===== config.mk =====
export PLATFORM = ihp-sg13g2
export DESIGN_NAME = load_store_unit
export DESIGN_NICKNAME = d
export VERILOG_FILES = /design/src/rtl/minirv_pkg.sv /design/src/rtl/byte_lane_align.sv /design/src/rtl/load_store_unit.sv
export SDC_FILE = /design/constraint.sdc
export NUM_CORES = 1
export LEC_CHECK = 0
export ABC_CLOCK_PERIOD_IN_PS = 1300
export BUFFER_PORTS_ARGS = -buffer_cell sg13g2_buf_2
export CAP_MARGIN = 0
export CORE_ASPECT_RATIO = 0.8
export CORE_MARGIN = 24
export CORE_UTILIZATION = 50
export DETAILED_ROUTE_END_ITERATION = 8
export PLACE_DENSITY = 0.9
export SYNTH_ARGS = -nofsm -noshare
export SYNTH_HDL_FRONTEND = slang
export SYNTH_HIERARCHICAL = 1
export SYNTH_SLANG_ARGS = --single-unit

===== constraint.sdc =====
create_clock -name clk -period 1.3 [get_ports clk]
set_input_delay 0.39 -clock clk [delete_from_list [all_inputs] [get_ports clk]]
set_output_delay 0.39 -clock clk [all_outputs]
set_load 0.03 [all_outputs]

===== src/rtl/minirv_pkg.sv =====
// Shared types for the miniRV data-memory stage: memory op codes, LSU FSM
// states and small op-classification helpers.
package minirv_pkg;

    localparam int WORD_BYTES = 4;

    typedef enum logic [1:0] {
        LW  = 2'd0,
        LBU = 2'd1,
        SW  = 2'd2,
        SB  = 2'd3
    } mem_op_e;

    typedef enum logic [1:0] {
        IDLE   = 2'd0,
        ISSUE  = 2'd1,
        WAIT_R = 2'd2,
        DONE   = 2'd3
    } lsu_state_e;

    function automatic logic is_store(input mem_op_e op);
        return (op == SW) || (op == SB);
    endfunction

    // Only the full-word ops care about alignment; byte ops fit any offset.
    function automatic logic is_word_op(input mem_op_e op);
        return (op == LW) || (op == SW);
    endfunction

endpackage


===== src/rtl/byte_lane_align.sv =====
// Combinational byte-lane steering: store strobes and data replication,
// plus byte selection and zero extension for LBU loads.
module byte_lane_align
    import minirv_pkg::*;
(
    input  mem_op_e     op_i,
    input  logic [1:0]  offset_i,
    input  logic [31:0] wdata_i,
    input  logic [31:0] rdata_i,
    output logic [3:0]  wstrb_o,
    output logic [31:0] wdata_rep_o,
    output logic [31:0] rdata_ext_o
);

    always_comb begin
        wstrb_o     = 4'b0000;
        wdata_rep_o = wdata_i;
        rdata_ext_o = rdata_i;
        case (op_i)
            SW: begin
                wstrb_o = 4'b1111;
            end
            // Replicating the byte lets memory pick it up on whichever lane is strobed.
            SB: begin
                wstrb_o     = 4'b0001 << offset_i;
                wdata_rep_o = {WORD_BYTES{wdata_i[7:0]}};
            end
            LBU: begin
                rdata_ext_o = {24'h000000, rdata_i[{offset_i, 3'b000} +: 8]};
            end
            default: begin
                rdata_ext_o = rdata_i;
            end
        endcase
    end

endmodule


===== src/rtl/load_store_unit.sv =====
// miniRV load/store unit: one core request in, one word-addressed memory
// access with grant/rvalid timeouts, one response out. Optional MISALIGN_TRAP_EN.
module load_store_unit
    import minirv_pkg::*;
#(
    parameter int TIMEOUT_CYC = 255,
    parameter int ADDR_W      = 32,
    parameter int DATA_W      = 32
) (
    input  logic              clk,
    input  logic              reset,
    input  logic              req_valid,
    output logic              req_ready,
    input  logic [1:0]        req_op,
    input  logic [ADDR_W-1:0] req_addr,
    input  logic [DATA_W-1:0] req_wdata,
    output logic              resp_valid,
    output logic [DATA_W-1:0] resp_rdata,
    output logic              resp_err,
    output logic              busy,
    output logic              dmem_req,
    output logic              dmem_we,
    output logic [ADDR_W-1:0] dmem_addr,
    output logic [DATA_W-1:0] dmem_wdata,
    output logic [3:0]        dmem_wstrb,
    input  logic              dmem_gnt,
    input  logic              dmem_rvalid,
    input  logic [DATA_W-1:0] dmem_rdata
);

    localparam int CNT_W = (TIMEOUT_CYC < 2) ? 1 : $clog2(TIMEOUT_CYC);
    localparam logic [CNT_W-1:0] CNT_LAST = CNT_W'(TIMEOUT_CYC - 1);

    lsu_state_e        state_q, state_d;
    mem_op_e           op_q, op_d;
    logic [ADDR_W-1:0] addr_q, addr_d;
    logic [DATA_W-1:0] wdata_q, wdata_d;
    logic [DATA_W-1:0] rdata_q, rdata_d;
    logic [CNT_W-1:0]  cnt_q, cnt_d;
    logic              err_q, err_d;

    logic              misalign;
    logic              timeoutHit;
    logic [3:0]        laneStrb;
    logic [31:0]       laneWdata;
    logic [31:0]       laneRdata;

`ifdef MISALIGN_TRAP_EN
    assign misalign = is_word_op(mem_op_e'(req_op)) && (req_addr[1:0] != 2'b00);
`else
    assign misalign = 1'b0;
`endif

    assign timeoutHit = (cnt_q == CNT_LAST);

    byte_lane_align u_align (
        .op_i        (op_q),
        .offset_i    (addr_q[1:0]),
        .wdata_i     (wdata_q),
        .rdata_i     (dmem_rdata),
        .wstrb_o     (laneStrb),
        .wdata_rep_o (laneWdata),
        .rdata_ext_o (laneRdata)
    );

    always_ff @(posedge clk or negedge reset) begin
        if (!reset) begin
            state_q <= IDLE;
            op_q    <= LW;
            addr_q  <= '0;
            wdata_q <= '0;
            rdata_q <= '0;
            cnt_q   <= '0;
            err_q   <= 1'b0;
        end else begin
            state_q <= state_d;
            op_q    <= op_d;
            addr_q  <= addr_d;
            wdata_q <= wdata_d;
            rdata_q <= rdata_d;
            cnt_q   <= cnt_d;
            err_q   <= err_d;
        end
    end

    // Progress (gnt/rvalid) is tested before expiry so it wins on the last cycle.
    always_comb begin
        state_d = state_q;
        op_d    = op_q;
        addr_d  = addr_q;
        wdata_d = wdata_q;
        rdata_d = rdata_q;
        cnt_d   = cnt_q;
        err_d   = err_q;
        case (state_q)
            IDLE: begin
                if (req_valid) begin
                    op_d    = mem_op_e'(req_op);
                    addr_d  = req_addr;
                    wdata_d = req_wdata;
                    rdata_d = '0;
                    cnt_d   = '0;
                    err_d   = misalign;
                    state_d = misalign ? DONE : ISSUE;
                end
            end
            ISSUE: begin
                if (dmem_gnt) begin
                    cnt_d   = '0;
                    state_d = is_store(op_q) ? DONE : WAIT_R;
                end else if (timeoutHit) begin
                    err_d   = 1'b1;
                    state_d = DONE;
                end else begin
                    cnt_d = cnt_q + 1'b1;
                end
            end
            WAIT_R: begin
                if (dmem_rvalid) begin
                    rdata_d = laneRdata;
                    state_d = DONE;
                end else if (timeoutHit) begin
                    err_d   = 1'b1;
                    state_d = DONE;
                end else begin
                    cnt_d = cnt_q + 1'b1;
                end
            end
            DONE: begin
                state_d = IDLE;
            end
            default: begin
                state_d = IDLE;
            end
        endcase
    end

    // Memory-side outputs are only non-zero while a request is being offered.
    always_comb begin
        req_ready  = (state_q == IDLE);
        busy       = (state_q != IDLE);
        resp_valid = (state_q == DONE);
        resp_err   = (state_q == DONE) && err_q;
        resp_rdata = (state_q == DONE) ? rdata_q : '0;
        dmem_req   = (state_q == ISSUE);
        dmem_we    = 1'b0;
        dmem_addr  = '0;
        dmem_wdata = '0;
        dmem_wstrb = 4'b0000;
        if (state_q == ISSUE) begin
            dmem_we    = is_store(op_q);
            dmem_addr  = {addr_q[ADDR_W-1:2], 2'b00};
            dmem_wdata = laneWdata;
            dmem_wstrb = laneStrb;
        end
    end

endmodule


* After elaboration in Yosys (flattened, before gate mapping)
Index checks and enable logic that the tools add are counted.
Word-level totals: register bits 109, input bits 103, output and inout bits 106, logic and storage cells 58
Cells by class: add/sub/neg operators 1, equal/unequal tests 11, shift-type cells 2, multiplexer cells 27, reductions and logical operators 10
Operators with widths (count):
- 32-bit two-way mux | 7
- 32-bit one-hot mux with 2 select lines | 1
- 8-bit two-way mux | 4
- 32-bit by 6-bit indexed part select with 8-bit output | 1
- 8-bit one-hot mux with 3 select lines | 1
- 8-bit by 1-bit adder with 8-bit output (second input constant) | 1
- 2-bit == test (second input constant) | 4
- 8-bit == test (second input constant) | 1
- 2-bit two-way mux | 4
- 2-bit inequality test (second input constant) | 4
- 2-bit one-hot mux with 4 select lines | 1
- 4-bit one-hot mux with 2 select lines | 1
- 1-bit two-way mux | 6
- 3-bit AND reduction | 2
- 2-bit by 1-bit == test with 1-bit output (second input constant) | 2
- 4-bit two-way mux | 1
- 4-bit AND reduction | 1
- 2-bit nonzero test | 2
- 1-bit by 2-bit << shifter with 4-bit output (first input constant) | 1
- 1-bit one-hot mux with 3 select lines | 1
- 3-bit nonzero test | 1
- 2-bit logical NOT | 1
- 2-bit AND reduction | 1
- 1-bit logical AND | 1
- 1-bit logical OR | 1

* Longest topological paths before layout
Gate-level depths: netlist of run 1.
word-level depth 5, mapped depth 7, depth with buffers taken out 5

* Hierarchy
The synthesis of run 1 kept the hierarchy.
By module, submodules not included:
- load_store_unit | times used 1, cells an instance 472, area an instance 9287.8 µm², sequential area each 5339.8 µm²
- byte_lane_align | times used 1, cells an instance 148, area an instance 1513.2 µm², sequential area each 0.0 µm²

* Worst setup path before layout of run 1
No wires, ideal clock.
path type flip-flop to output port, start register state_q[0], end output port dmem_addr[23], data arrival time 0.869 ns, data required time 0.910 ns, setup slack 0.041 ns, cell stages (with the launch flop) 6, buffers on the path 3, cells stage by stage dfrbpq_1 buf_4 nor2b_1 buf_2 buf_1 and2_1
On the way: cells in the longest elaborated chain, start to end 2
Ends and longest elaborated chain:
- start, declared | line load_store_unit.sv:34 | lsu_state_e state_q, state_d;
- start signal, assigned | line load_store_unit.sv:76 | state_q <= state_d;
- 2-bit by 1-bit == test with 1-bit output
- named net dmem_req | line load_store_unit.sv:21 | output logic dmem_req,
- 32-bit two-way mux | line load_store_unit.sv:150 | if (state_q == ISSUE) begin
- end, declared | line load_store_unit.sv:23 | output logic [ADDR_W-1:0] dmem_addr,
The timed path passes the listed nets, and every way through them passes these cells.

* Worst setup path in the final report of run 1
start register state_q[0], end output port dmem_addr[27]
On the way: cells in the longest elaborated chain, start to end 2
Ends and longest elaborated chain (line):
- 2-bit by 1-bit == test with 1-bit output | load_store_unit.sv:150
- 32-bit two-way mux | load_store_unit.sv:150
No other way between the ends.

==> summary.txt, run 1 <==
Status
  – Status: complete, but fails checks
  – Failing checks: max-fanout violations, negative setup slack

Floorplan
  – Boundary Pins: 209
  – Starting density of the core: 0.512
  – Die Span Y: 179 um
  – Tap Cells: 0
  – Num rows: 34
  – Die Wd: 212 um
  – Total die area: 0.0381 mm^2
  – Core area: 0.0211 mm^2

Placed design
  – Placed cells: 874
  – Pre-CTS WS: 12.3 ps
  – GPL Wtd Cong: 0.606
  – Port Buf Inserts: 206
  – DP Area: 0.0128 mm^2
  – HPWL after DPL: 21200 um

Drt
  – Number of routed nets with antenna violations: 0
  – Total number of vias: 5694
  – WL final: 32500 um
  – Vias per cell: 6.26
  – Remaining DRCs: 0
  – Pre-Repair DR Iteration Count: 5
  – Routed length per instance: 35.7 um
  – DR iter-0 viols: 490

Setup path
  – Cells along the critical path: nor2b_2 > buf_2 > buf_8 > buf_16 > and2_1 > buf_8
  – Worst EP required: 910 ps
  – Startpoint Class: flip-flop
  – Most used cell, CP: buf_8
  – Crit path max-delay family: buffers and inverters
  – Crit-path max FO: 6
  – CP max stage cell: dfrbpq_2
  – Worst EP arrival: 1140 ps
  – Crit Path Class: reg -> out
  – Critical path capture point type: output pin
  – Buf+Inv Stages, Crit Path: 4
  – CP peak stage delay: 200 ps
  – R2R Setup Slk: 30 ps

GRT
  – GRT Util Overall: 0.104
  – Antenna violations before repair: 0
  – Number of global-route vias before repair: 5638
  – Largest net degree at the start of global routing: 17
  – First-pass GRT wire length: 44000 um
  – Total grt overflow: 0

Synthesis
  – Ys Warns: 4
  – Synth Area per Inst: 17.4 um^2
  – Number of synthesized register bits: 109
  – Register area share after synthesis: 0.494
  – Area of the mapped netlist: 0.0108 mm^2
  – Synth Instances: 620
  – Yosys cell types: 29

Layout
  – # nets final: 1011
  – Fill cell count: 701
  – Area growth from synthesis to layout: 49.5%
  – Final Non-Filler Cells: 909
  – Ratio of cells with drive above 1 in the final layout: 0.408
  – Final Cell Area: 0.0161 mm^2
  – # diodes: 0

Clock tree
  – CTS sink cnt: 109
  – Reg clk slew, reported paths: 30 ps
  – Total CTS buffers: 17
  – Clock Tree Root: buf_8
  – Clk buf depth: 2
  – H-tree levels: 4
  – CTS tree: done
  – Worst-Skew Late Latency: 300 ps

Timing
  – Slew headroom: 0.881
  – Max-fanout violation count: 1
  – Endpoints failing hold: 0
  – Unrepaired setup endpoints after global routing: true
  – Setup slack after layout: -234 ps
  – Final Max Tran Viols: 0
  – Final setup vio count: 104
  – Skew final: 3.77 ps
  – Tcrit/Tclk final: 1.18
  – Slew @ Worst Pin: 298 ps
  – Maximum clock rate: 0.652 GHz
  – Min Clock Period, post-route: 1530 ps
  – Final TNS setup: -14710 ps

Pwr
  – Pwr Density: 1240 mW/mm^2
  – Max rail drop VDD: 12.6 mV
  – Leakage: 528 nW

Min path
  – Hold Path Class: in -> reg

Flow run
  – Max cap viols: 0
-- state kept, by name, summed over array words and instances (netlist names) --
name / count
rdata_q: 32
wdata_q: 32
err_q: 1
state_q: 2
op_q: 2
cnt_q: 8
addr_q: 32
-- cell type report --
type / count / area [um^2] / area share
Clock inverter: 3 / 16.3 / 0.00101
Timing Repair Buffer: 327 / 4970 / 0.308
Tie cell: 2 / 14.5 / 0.000899
Inverter: 42 / 265 / 0.0164
Clock buffer: 17 / 749 / 0.0464
Multi-Input combinational cell: 409 / 4790 / 0.297
Sequential cell: 109 / 5350 / 0.331
-- per-stage QoR --
step	total power, W	util	hold WS, ps
after floorplan	0.0116	-	280
after global routing	0.0207	0.765	265
after CTS	0.0184	0.714	263
final	0.0199	0.765	284
after global placement	0.0133	0.609	292
after detailed placement	0.0135	0.609	296
-- cell families after synthesis --
group | count (synthesis) | share of synthesized area
other | 1 | 0.000672
DFF | 109 | 0.494
buffers and inverters | 101 | 0.0912
muxes | 67 | 0.113
and+or+nand+nor | 238 | 0.201
xor gates and xnor gates | 1 | 0.00134
AOI/OAI and AO/OA | 103 | 0.0993
-- power by group --
part | switching (W) | internal [W] | total, W
clock | 0.000965 | 0.00185 | 0.00281
sequential | 0.000602 | 0.00658 | 0.00718
combinational | 0.00456 | 0.00539 | 0.00995
total | 0.00613 | 0.0138 | 0.0199
-- layout by cell type (no fill, tap or decap), types with 3 or more instances in the layout --
cell type  synthesis  final
and2_2             0     38
and2_1           106     68
nand2b_1          19     19
or2_1              9      9
nor2_2             1      3
nor3_2             0     32
nor2_1            14     12
inv_1             42     42
a21oi_1            7      7
buf_4              5     14
or3_1              5      5
a221oi_1           8      8
nand3_1           35     35
buf_2             17    132
a21o_1            25     25
buf_8              9    111
buf_16             3     28
buf_1             25     59
nand2_1            7      5
o21ai_1           61     61
dfrbpq_2           0      4
mux2_1            67     67
dfrbpq_1         109    105
nor2b_1            5      4
-- cells in the mapped netlist --
| master | n | share of area |
|---|---|---|
| a21o_1 | 25 | 0.029 |
| a21oi_1 | 7 | 0.0059 |
| a221oi_1 | 8 | 0.011 |
| a22oi_1 | 2 | 0.0020 |
| and2_1 | 106 | 0.089 |
| and3_1 | 1 | 0.0012 |
| buf_1 | 25 | 0.017 |
| buf_16 | 3 | 0.013 |
| buf_2 | 17 | 0.014 |
| buf_4 | 5 | 0.0067 |
| buf_8 | 9 | 0.020 |
| dfrbpq_1 | 109 | 0.49 |
| inv_1 | 42 | 0.021 |
| mux2_1 | 67 | 0.11 |
| nand2_1 | 7 | 0.0047 |
| nand2b_1 | 19 | 0.016 |
| nand2b_2 | 1 | 0.0013 |
| nand3_1 | 35 | 0.029 |
| nor2_1 | 14 | 0.0094 |
| nor2_2 | 1 | 0.0010 |
| nor2b_1 | 5 | 0.0042 |
| nor2b_2 | 1 | 0.0012 |
| nor3_1 | 33 | 0.028 |
| nor4_2 | 1 | 0.0020 |
| o21ai_1 | 61 | 0.051 |
| or2_1 | 9 | 0.0076 |
| or3_1 | 5 | 0.0059 |
| tielo | 1 | 0.00067 |
| xnor2_1 | 1 | 0.0013 |
-- path summary, 6_finish.rpt --
check                                  start  cells after the start            end
worst min register to register   rdata_q[24]                      2    rdata_q[24]
max in group asynchronous              reset                      3    rdata_q[25]
worst min-delay path            req_wdata[4]                      2     wdata_q[4]
min in group asynchronous              reset                      2    wdata_q[25]
worst max register to register    state_q[0]                      7     addr_q[11]
worst max-delay path              state_q[0]                      6  dmem_addr[27]
-- what timing repair did --
action                                 in CTS  in global routing
setup buffers                               1                 15
setup endpoints to repair                 104                119
pin swaps                                  31                 41
endpoints found under the hold margin       0                  0
hold buffers                                0                  0
resized for setup                         206                145
-- per-layer routing --
metal   share of wire  wire (um)  global-route usage
Metal2           0.51      16700               0.261
Metal3           0.44      14200               0.165
Metal4          0.048       1550             0.00189
Metal5              0          0                   0
(Power assumes the default switching activity.)
==> run 2, diff against run 1 <==
Settings changed: CORE_MARGIN 24 to 20, HOLD_SLACK_MARGIN from default to 0.03.
==> summary.txt, run 2 (synthesized netlist as in run 1, its figures left out) <==
Setup path
  – Crit-path max FO: 8 (was 6)
  – Worst EP arrival: 1160 ps (was 1140 ps)
  – R2R Setup Slk: -80 ps (was 30 ps)
  – Worst Reg-to-Reg Cells: 13 (was 7)
  – Worst EP required: 910 ps (about the same)
  – RR Startpoint: state_q[0] (unchanged)
  – Crit Path Class: reg -> out (unchanged)
  – Startpoint Class: flip-flop (unchanged)
  – Critical path capture point type: output pin (unchanged)
  – Reg-to-reg critical path endpoint: err_q (was addr_q[11])

Timing
  – Slew headroom: 0.899 (was 0.881)
  – Min Clock Period, post-route: 1550 ps (was 1530 ps)
  – Final setup vio count: 111 (was 104)
  – Skew final: 4.27 ps (was 3.77 ps)
  – Tcrit/Tclk final: 1.20 (was 1.18)
  – Slew @ Worst Pin: 252 ps (was 298 ps)
  – Endpoints failing hold: 0 (unchanged)
  – Setup slack after layout: -254 ps (was -234 ps)
  – Final Max Tran Viols: 0 (unchanged)
  – Maximum clock rate: 0.643 GHz (was 0.652 GHz)
  – Max-fanout violation count: 1 (unchanged)
  – Unrepaired setup endpoints after global routing: true (unchanged)

Layout
  – Fill cell count: 628 (was 701)
  – # nets final: 1024 (was 1011)
  – Commonest cells after routing, fill and taps aside: buf_2, buf_8, dfrbpq_1 (unchanged)
  – Area growth from synthesis to layout: 57.2% (was 49.5%)
  – Final Cell Area: 0.0170 mm^2 (was 0.0161 mm^2)
  – Ratio of cells with drive above 1 in the final layout: 0.431 (was 0.408)
  – Biggest regs: addr_q x32, rdata_q x32, wdata_q x32 (unchanged)
  – Commonest non-fill, non-tap cell in the layout: buf_2 (unchanged)
  – # diodes: 0 (unchanged)
  – Final core occ: 0.805 (was 0.765)

Clock tree
  – CTS tree: done (unchanged)
  – Worst-Skew Late Latency: 300 ps (about the same)
  – CTS sink cnt: 109 (unchanged)
  – H-tree levels: 4 (unchanged)
  – Reg clk slew, reported paths: 30 ps (about the same)
  – Clk buf depth: 2 (unchanged)
  – Clock Tree Root: buf_8 (unchanged)
  – Total CTS buffers: 17 (unchanged)

Placed design
  – Port Buf Inserts: 206 (unchanged)
  – HPWL after DPL: 21000 um (was 21200 um)
  – DP Area: 0.0129 mm^2 (was 0.0128 mm^2)
  – GPL Wtd Cong: 0.613 (was 0.606)

Floorplan
  – Num rows: 34 (unchanged)
  – Die Wd: 204 um (was 212 um)
  – Total die area: 0.0350 mm^2 (was 0.0381 mm^2)
  – Die Span Y: 171 um (was 179 um)
  – Core area: 0.0211 mm^2 (unchanged)
  – Starting density of the core: 0.512 (unchanged)
  – Boundary Pins: 209 (unchanged)
  – Tap Cells: 0 (unchanged)

Drt
  – DR iter-0 viols: 412 (was 490)
  – Routed length per instance: 37.3 um (was 35.7 um)
  – WL final: 34400 um (was 32500 um)
  – Remaining DRCs: 0 (unchanged)
  – WL Metal3: 14800 um (was 14200 um)
  – Vias per cell: 6.39 (was 6.26)
  – WL Metal2: 17400 um (was 16700 um)
  – Pre-Repair DR Iteration Count: 4 (was 5)
  – Number of routed nets with antenna violations: 0 (unchanged)
  – Metal4 WL: 2180 um (was 1550 um)
  – Total number of vias: 5896 (was 5694)

Min path
  – Hold Path Class: in -> reg (unchanged)
  – Worst Hold Path EP: addr_q[1] (was wdata_q[4])
  – Hold Path Depth: 2 (unchanged)
  – HP Start: req_addr[1] (was req_wdata[4])

GRT
  – Number of global-route vias before repair: 5707 (was 5638)
  – First-pass GRT wire length: 44500 um (was 44000 um)
  – Total grt overflow: 0 (unchanged)
  – Largest net degree at the start of global routing: 17 (unchanged)
  – Antenna violations before repair: 0 (unchanged)
  – GRT Util Overall: 0.115 (was 0.104)

Status
  – Failing checks: max-fanout violations, negative setup slack (unchanged)
  – Status: complete, but fails checks (unchanged)

Pwr
  – Overall power: 0.0211 W (was 0.0199 W)
  – Pwr Density: 1250 mW/mm^2 (was 1240 mW/mm^2)
  – Max rail drop VDD: 15.4 mV (was 12.6 mV)
  – Leakage: 503 nW (was 528 nW)

Flow run
  – Max cap viols: 0 (unchanged)
## run 2: changes by cell type in the layout (fill, tap and decap cells not counted), moves of 5 or more
| cell | delta |
|---|---|
| buf_1 | -5 |
| buf_4 | -6 |
| buf_16 | +17 |
| and2_2 | +7 |
| buf_8 | +7 |
| and2_1 | -7 |
## run 2: area by class of cell
| class | count | area, um^2 | area share |
|---|---|---|---|
| Tie cell | 2 | 14.5 | 0.000855 |
| Sequential cell | 109 | 5350 | 0.315 |
| Clock buffer | 17 | 749 | 0.0441 |
| Timing Repair Buffer | 340 | 5780 | 0.340 |
| Inverter | 42 | 274 | 0.0161 |
| Clock inverter | 3 | 16.3 | 0.000962 |
| Multi-Input combinational cell | 409 | 4800 | 0.283 |
## run 2: how the worst max path moves through the flow
stage	endpoint	startpoint	cells after the start
global placement	wdata_q[30]	state_q[0]	7
CTS	dmem_addr[29]	state_q[0]	6
floorplan	dmem_addr[23]	state_q[0]	5
global route	dmem_addr[20]	state_q[0]	6
finish	dmem_wdata[9]	op_q[1]	5
detailed placement	dmem_addr[14]	state_q[0]	6
## run 2: routing by layer
metal | share of wire | vias up | global-route usage
Metal5 | 0.000029 | - | 0
Metal1 | - | 2758 | -
Metal3 | 0.43 | 306 | 0.182
Metal2 | 0.51 | 2830 | 0.287
Metal4 | 0.063 | 2 | 0.00363
## run 2: repair_timing
| action | in CTS | in global routing |
|---|---|---|
| pin swaps | 40 | 26 |
| hold buffers | 0 | 0 |
| setup buffers | 11 | 22 |
| gates cloned | 0 | 0 |
| gates resized for setup | 271 | 118 |
| endpoints found under the setup margin | 103 | 133 |
## run 2: power by group
part           switching [W]  internal [W]  total, W
Sequential          0.000604       0.00658   0.00718
Combinational        0.00490       0.00624    0.0111
Clock               0.000981       0.00185   0.00283
Total                0.00648        0.0147    0.0211
## run 2: worst max-delay path, stage by stage, from the launching register on
cell and delay, ps:
dfrbpq_2 200, and2_2 170, and2_2 150, a21o_1 110
and2_1 140, buf_8 100
## run 2: stage by stage
step / setup TNS (ps) / setup slack [ps] / cells / hold slack (ps)
detailed placement: -781 / -112 / 870 / 295
global placement: 0 / 55.8 / 869 / 292
finish: -18470 / -254 / 922 / 288
global route: -25160 / -291 / 922 / 269
CTS: -16920 / -212 / 901 / 268
floorplan: 0 / 40.8 / 621 / 280
==> run 3, diff against run 2 <==
==> constraint.sdc (replaced) <==
create_clock -name clk -period 1.3 [get_ports clk]
set_input_delay 0 -clock clk [delete_from_list [all_inputs] [get_ports clk]]
set_output_delay 0 -clock clk [all_outputs]
set_load 0.03 [all_outputs]
==> summary.txt, run 3 (synthesized netlist as in run 1, its figures left out) <==
GRT
  – Total grt overflow: 0 (unchanged)
  – Antenna violations before repair: 0 (unchanged)
  – Largest net degree at the start of global routing: 17 (unchanged)
  – Number of global-route vias before repair: 6227 (was 5707)
  – First-pass GRT wire length: 48600 um (was 44500 um)
  – GRT Util Overall: 0.124 (was 0.115)

Clock tree
  – Worst-Skew Late Latency: 300 ps (about the same)
  – CTS tree: done (unchanged)
  – Reg clk slew, reported paths: 30 ps (about the same)
  – Total CTS buffers: 17 (unchanged)
  – CTS sink cnt: 109 (unchanged)
  – H-tree levels: 4 (unchanged)
  – Clk buf depth: 2 (unchanged)
  – Clock Tree Root: buf_8 (unchanged)

Pwr
  – Pwr Density: 1120 mW/mm^2 (was 1250 mW/mm^2)
  – Leakage: 530 nW (was 503 nW)
  – Max rail drop VDD: 38.0 mV (was 15.4 mV)

Min path
  – Worst Hold Path EP: state_q[0] (was addr_q[1])
  – Hold Path Class: in -> reg (unchanged)
  – HP Start: req_valid (was req_addr[1])
  – Hold Path Depth: 4 (was 2)

Setup path
  – Worst EP required: 1470 ps (was 910 ps)
  – Worst EP arrival: 1440 ps (was 1160 ps)
  – Worst Reg-to-Reg Cells: 6 (was 13)
  – Startpoint Class: flip-flop (unchanged)
  – RR Startpoint: state_q[0] (unchanged)
  – Critical path capture point type: flip-flop (was output pin)
  – R2R Setup Slk: 30 ps (was -80 ps)
  – Crit-path max FO: 8 (unchanged)
  – Crit Path Class: reg -> reg (was reg -> out)
  – Reg-to-reg critical path endpoint: wdata_q[1] (was err_q)

Timing
  – Setup slack after layout: 27.1 ps (was -254 ps)
  – Endpoints failing hold: 0 (unchanged)
  – Skew final: 4.56 ps (was 4.27 ps)
  – Slew @ Worst Pin: 356 ps (was 252 ps)
  – Maximum clock rate: 0.786 GHz (was 0.643 GHz)
  – Worst hold margin: 52.1 ps (was 288 ps)
  – Final setup vio count: 0 (was 111)
  – Slew headroom: 0.858 (was 0.899)
  – Final Max Tran Viols: 0 (unchanged)
  – Max-fanout violation count: 1 (unchanged)
  – Min Clock Period, post-route: 1270 ps (was 1550 ps)
  – Tcrit/Tclk final: 0.979 (was 1.20)

Floorplan
  – Core area: 0.0211 mm^2 (unchanged)
  – Starting density of the core: 0.512 (unchanged)
  – Die Wd: 204 um (unchanged)
  – Die Span Y: 171 um (unchanged)
  – Tap Cells: 0 (unchanged)
  – Num rows: 34 (unchanged)
  – Boundary Pins: 209 (unchanged)
  – Total die area: 0.0350 mm^2 (unchanged)

Drt
  – Remaining DRCs: 0 (unchanged)
  – Routed length per instance: 34.4 um (was 37.3 um)
  – Number of routed nets with antenna violations: 0 (unchanged)
  – Vias per cell: 6.32 (was 6.39)
  – Pre-Repair DR Iteration Count: 5 (was 4)
  – WL final: 34000 um (was 34400 um)
  – DR iter-0 viols: 514 (was 412)
  – Metal4 WL: 2350 um (was 2180 um)
  – Total number of vias: 6244 (was 5896)
  – WL Metal2: 16900 um (was 17400 um)
  – WL Metal3: 14700 um (was 14800 um)

Layout
  – Area growth from synthesis to layout: 41.4% (was 57.2%)
  – Biggest regs: addr_q x32, rdata_q x32, wdata_q x32 (unchanged)
  – Commonest non-fill, non-tap cell in the layout: buf_2 (unchanged)
  – Fill cell count: 804 (was 628)
  – # nets final: 1090 (was 1024)
  – Register Area: 0.00535 mm^2 (about the same)
  – Ratio of cells with drive above 1 in the final layout: 0.279 (was 0.431)
  – Final Non-Filler Cells: 988 (was 922)
  – Commonest cells after routing, fill and taps aside: buf_2, dfrbpq_1, dlygate4sd3_1 (was buf_2, buf_8, dfrbpq_1)
  – # diodes: 0 (unchanged)
  – Area occupied by multi-input gates: 0.00449 mm^2 (was 0.00480 mm^2)

Placed design
  – HPWL after DPL: 20900 um (was 21000 um)
  – Port Buf Inserts: 206 (unchanged)
  – GPL Wtd Cong: 0.623 (was 0.613)
  – Placed cells: 865 (was 870)
  – Pre-CTS WS: 145 ps (was -112 ps)

Status
  – Failing checks: max-fanout violations (was max-fanout violations, negative setup slack)
  – Status: complete, but fails checks (unchanged)

Flow run
  – Max cap viols: 0 (unchanged)
[run 3: cell count changes in the layout (fill, tap and decap cells not counted), sizes merged]
cell | previous run | this run
buf | 357 | 322
dlygate4sd3 | 0 | 101
[run 3: final cells by class]
type                    instances  area share
inverters                      42      0.0152
multi-input cells             409       0.294
clock buffers                  17      0.0491
tie cells                       2    0.000950
clock inverters                 3     0.00107
flip-flops and latches        109       0.350
repair buffers                406       0.290
[run 3: metrics by stage]
| stage | instance area (um^2) | utilization | total power, W | setup TNS, ps |
|---|---|---|---|---|
| final | 15300 | 0.724 | 0.0172 | 0 |
| after detailed placement | 12700 | 0.603 | 0.0134 | 0 |
| after global placement | 12700 | 0.603 | 0.0132 | 0 |
| after CTS | 15200 | 0.719 | 0.0165 | 0 |
| after global routing | 15300 | 0.724 | 0.0178 | -35.9 |
| after floorplan | 10800 | - | 0.0116 | 0 |
[run 3: worst max-delay path, cell delays in order (launching register included)]
cell      delay (ps)
dfrbpq_2         210
buf_1             80
nor2_1           140
nand2_1          150
buf_4            140
buf_1            210
mux2_1           210
[run 3: report_power, final]
part	switching (W)	internal [W]
logic	0.00403	0.00307
clock network	0.000985	0.00185
registers	0.000639	0.00659
total	0.00566	0.0115
[run 3: metal layers]
metal	share of wire	global-route usage
Metal4	0.069	0.0102
Metal2	0.50	0.317
Metal3	0.43	0.188
Metal5	0	0
[run 3: repair_timing]
action                     4_1_cts  5_1_grt
hold endpoints to repair       102        0
resized for setup                7       28
setup endpoints to repair       65       70
gates cloned                     0        0
hold buffers                   101        0
setup buffers                    1        3
pin swaps                        0        1
[run 3: how the worst max path moves through the flow]
stage,from,endpoint,cells past startpoint
6_report,state_q[0],wdata_q[1],6
5_1_grt,state_q[0],dmem_addr[10],6
4_1_cts,state_q[1],resp_rdata[20],5
3_5_place_dp,state_q[1],addr_q[15],5
3_3_place_gp,state_q[0],addr_q[16],5
2_1_floorplan,state_q[1],op_q[1],7
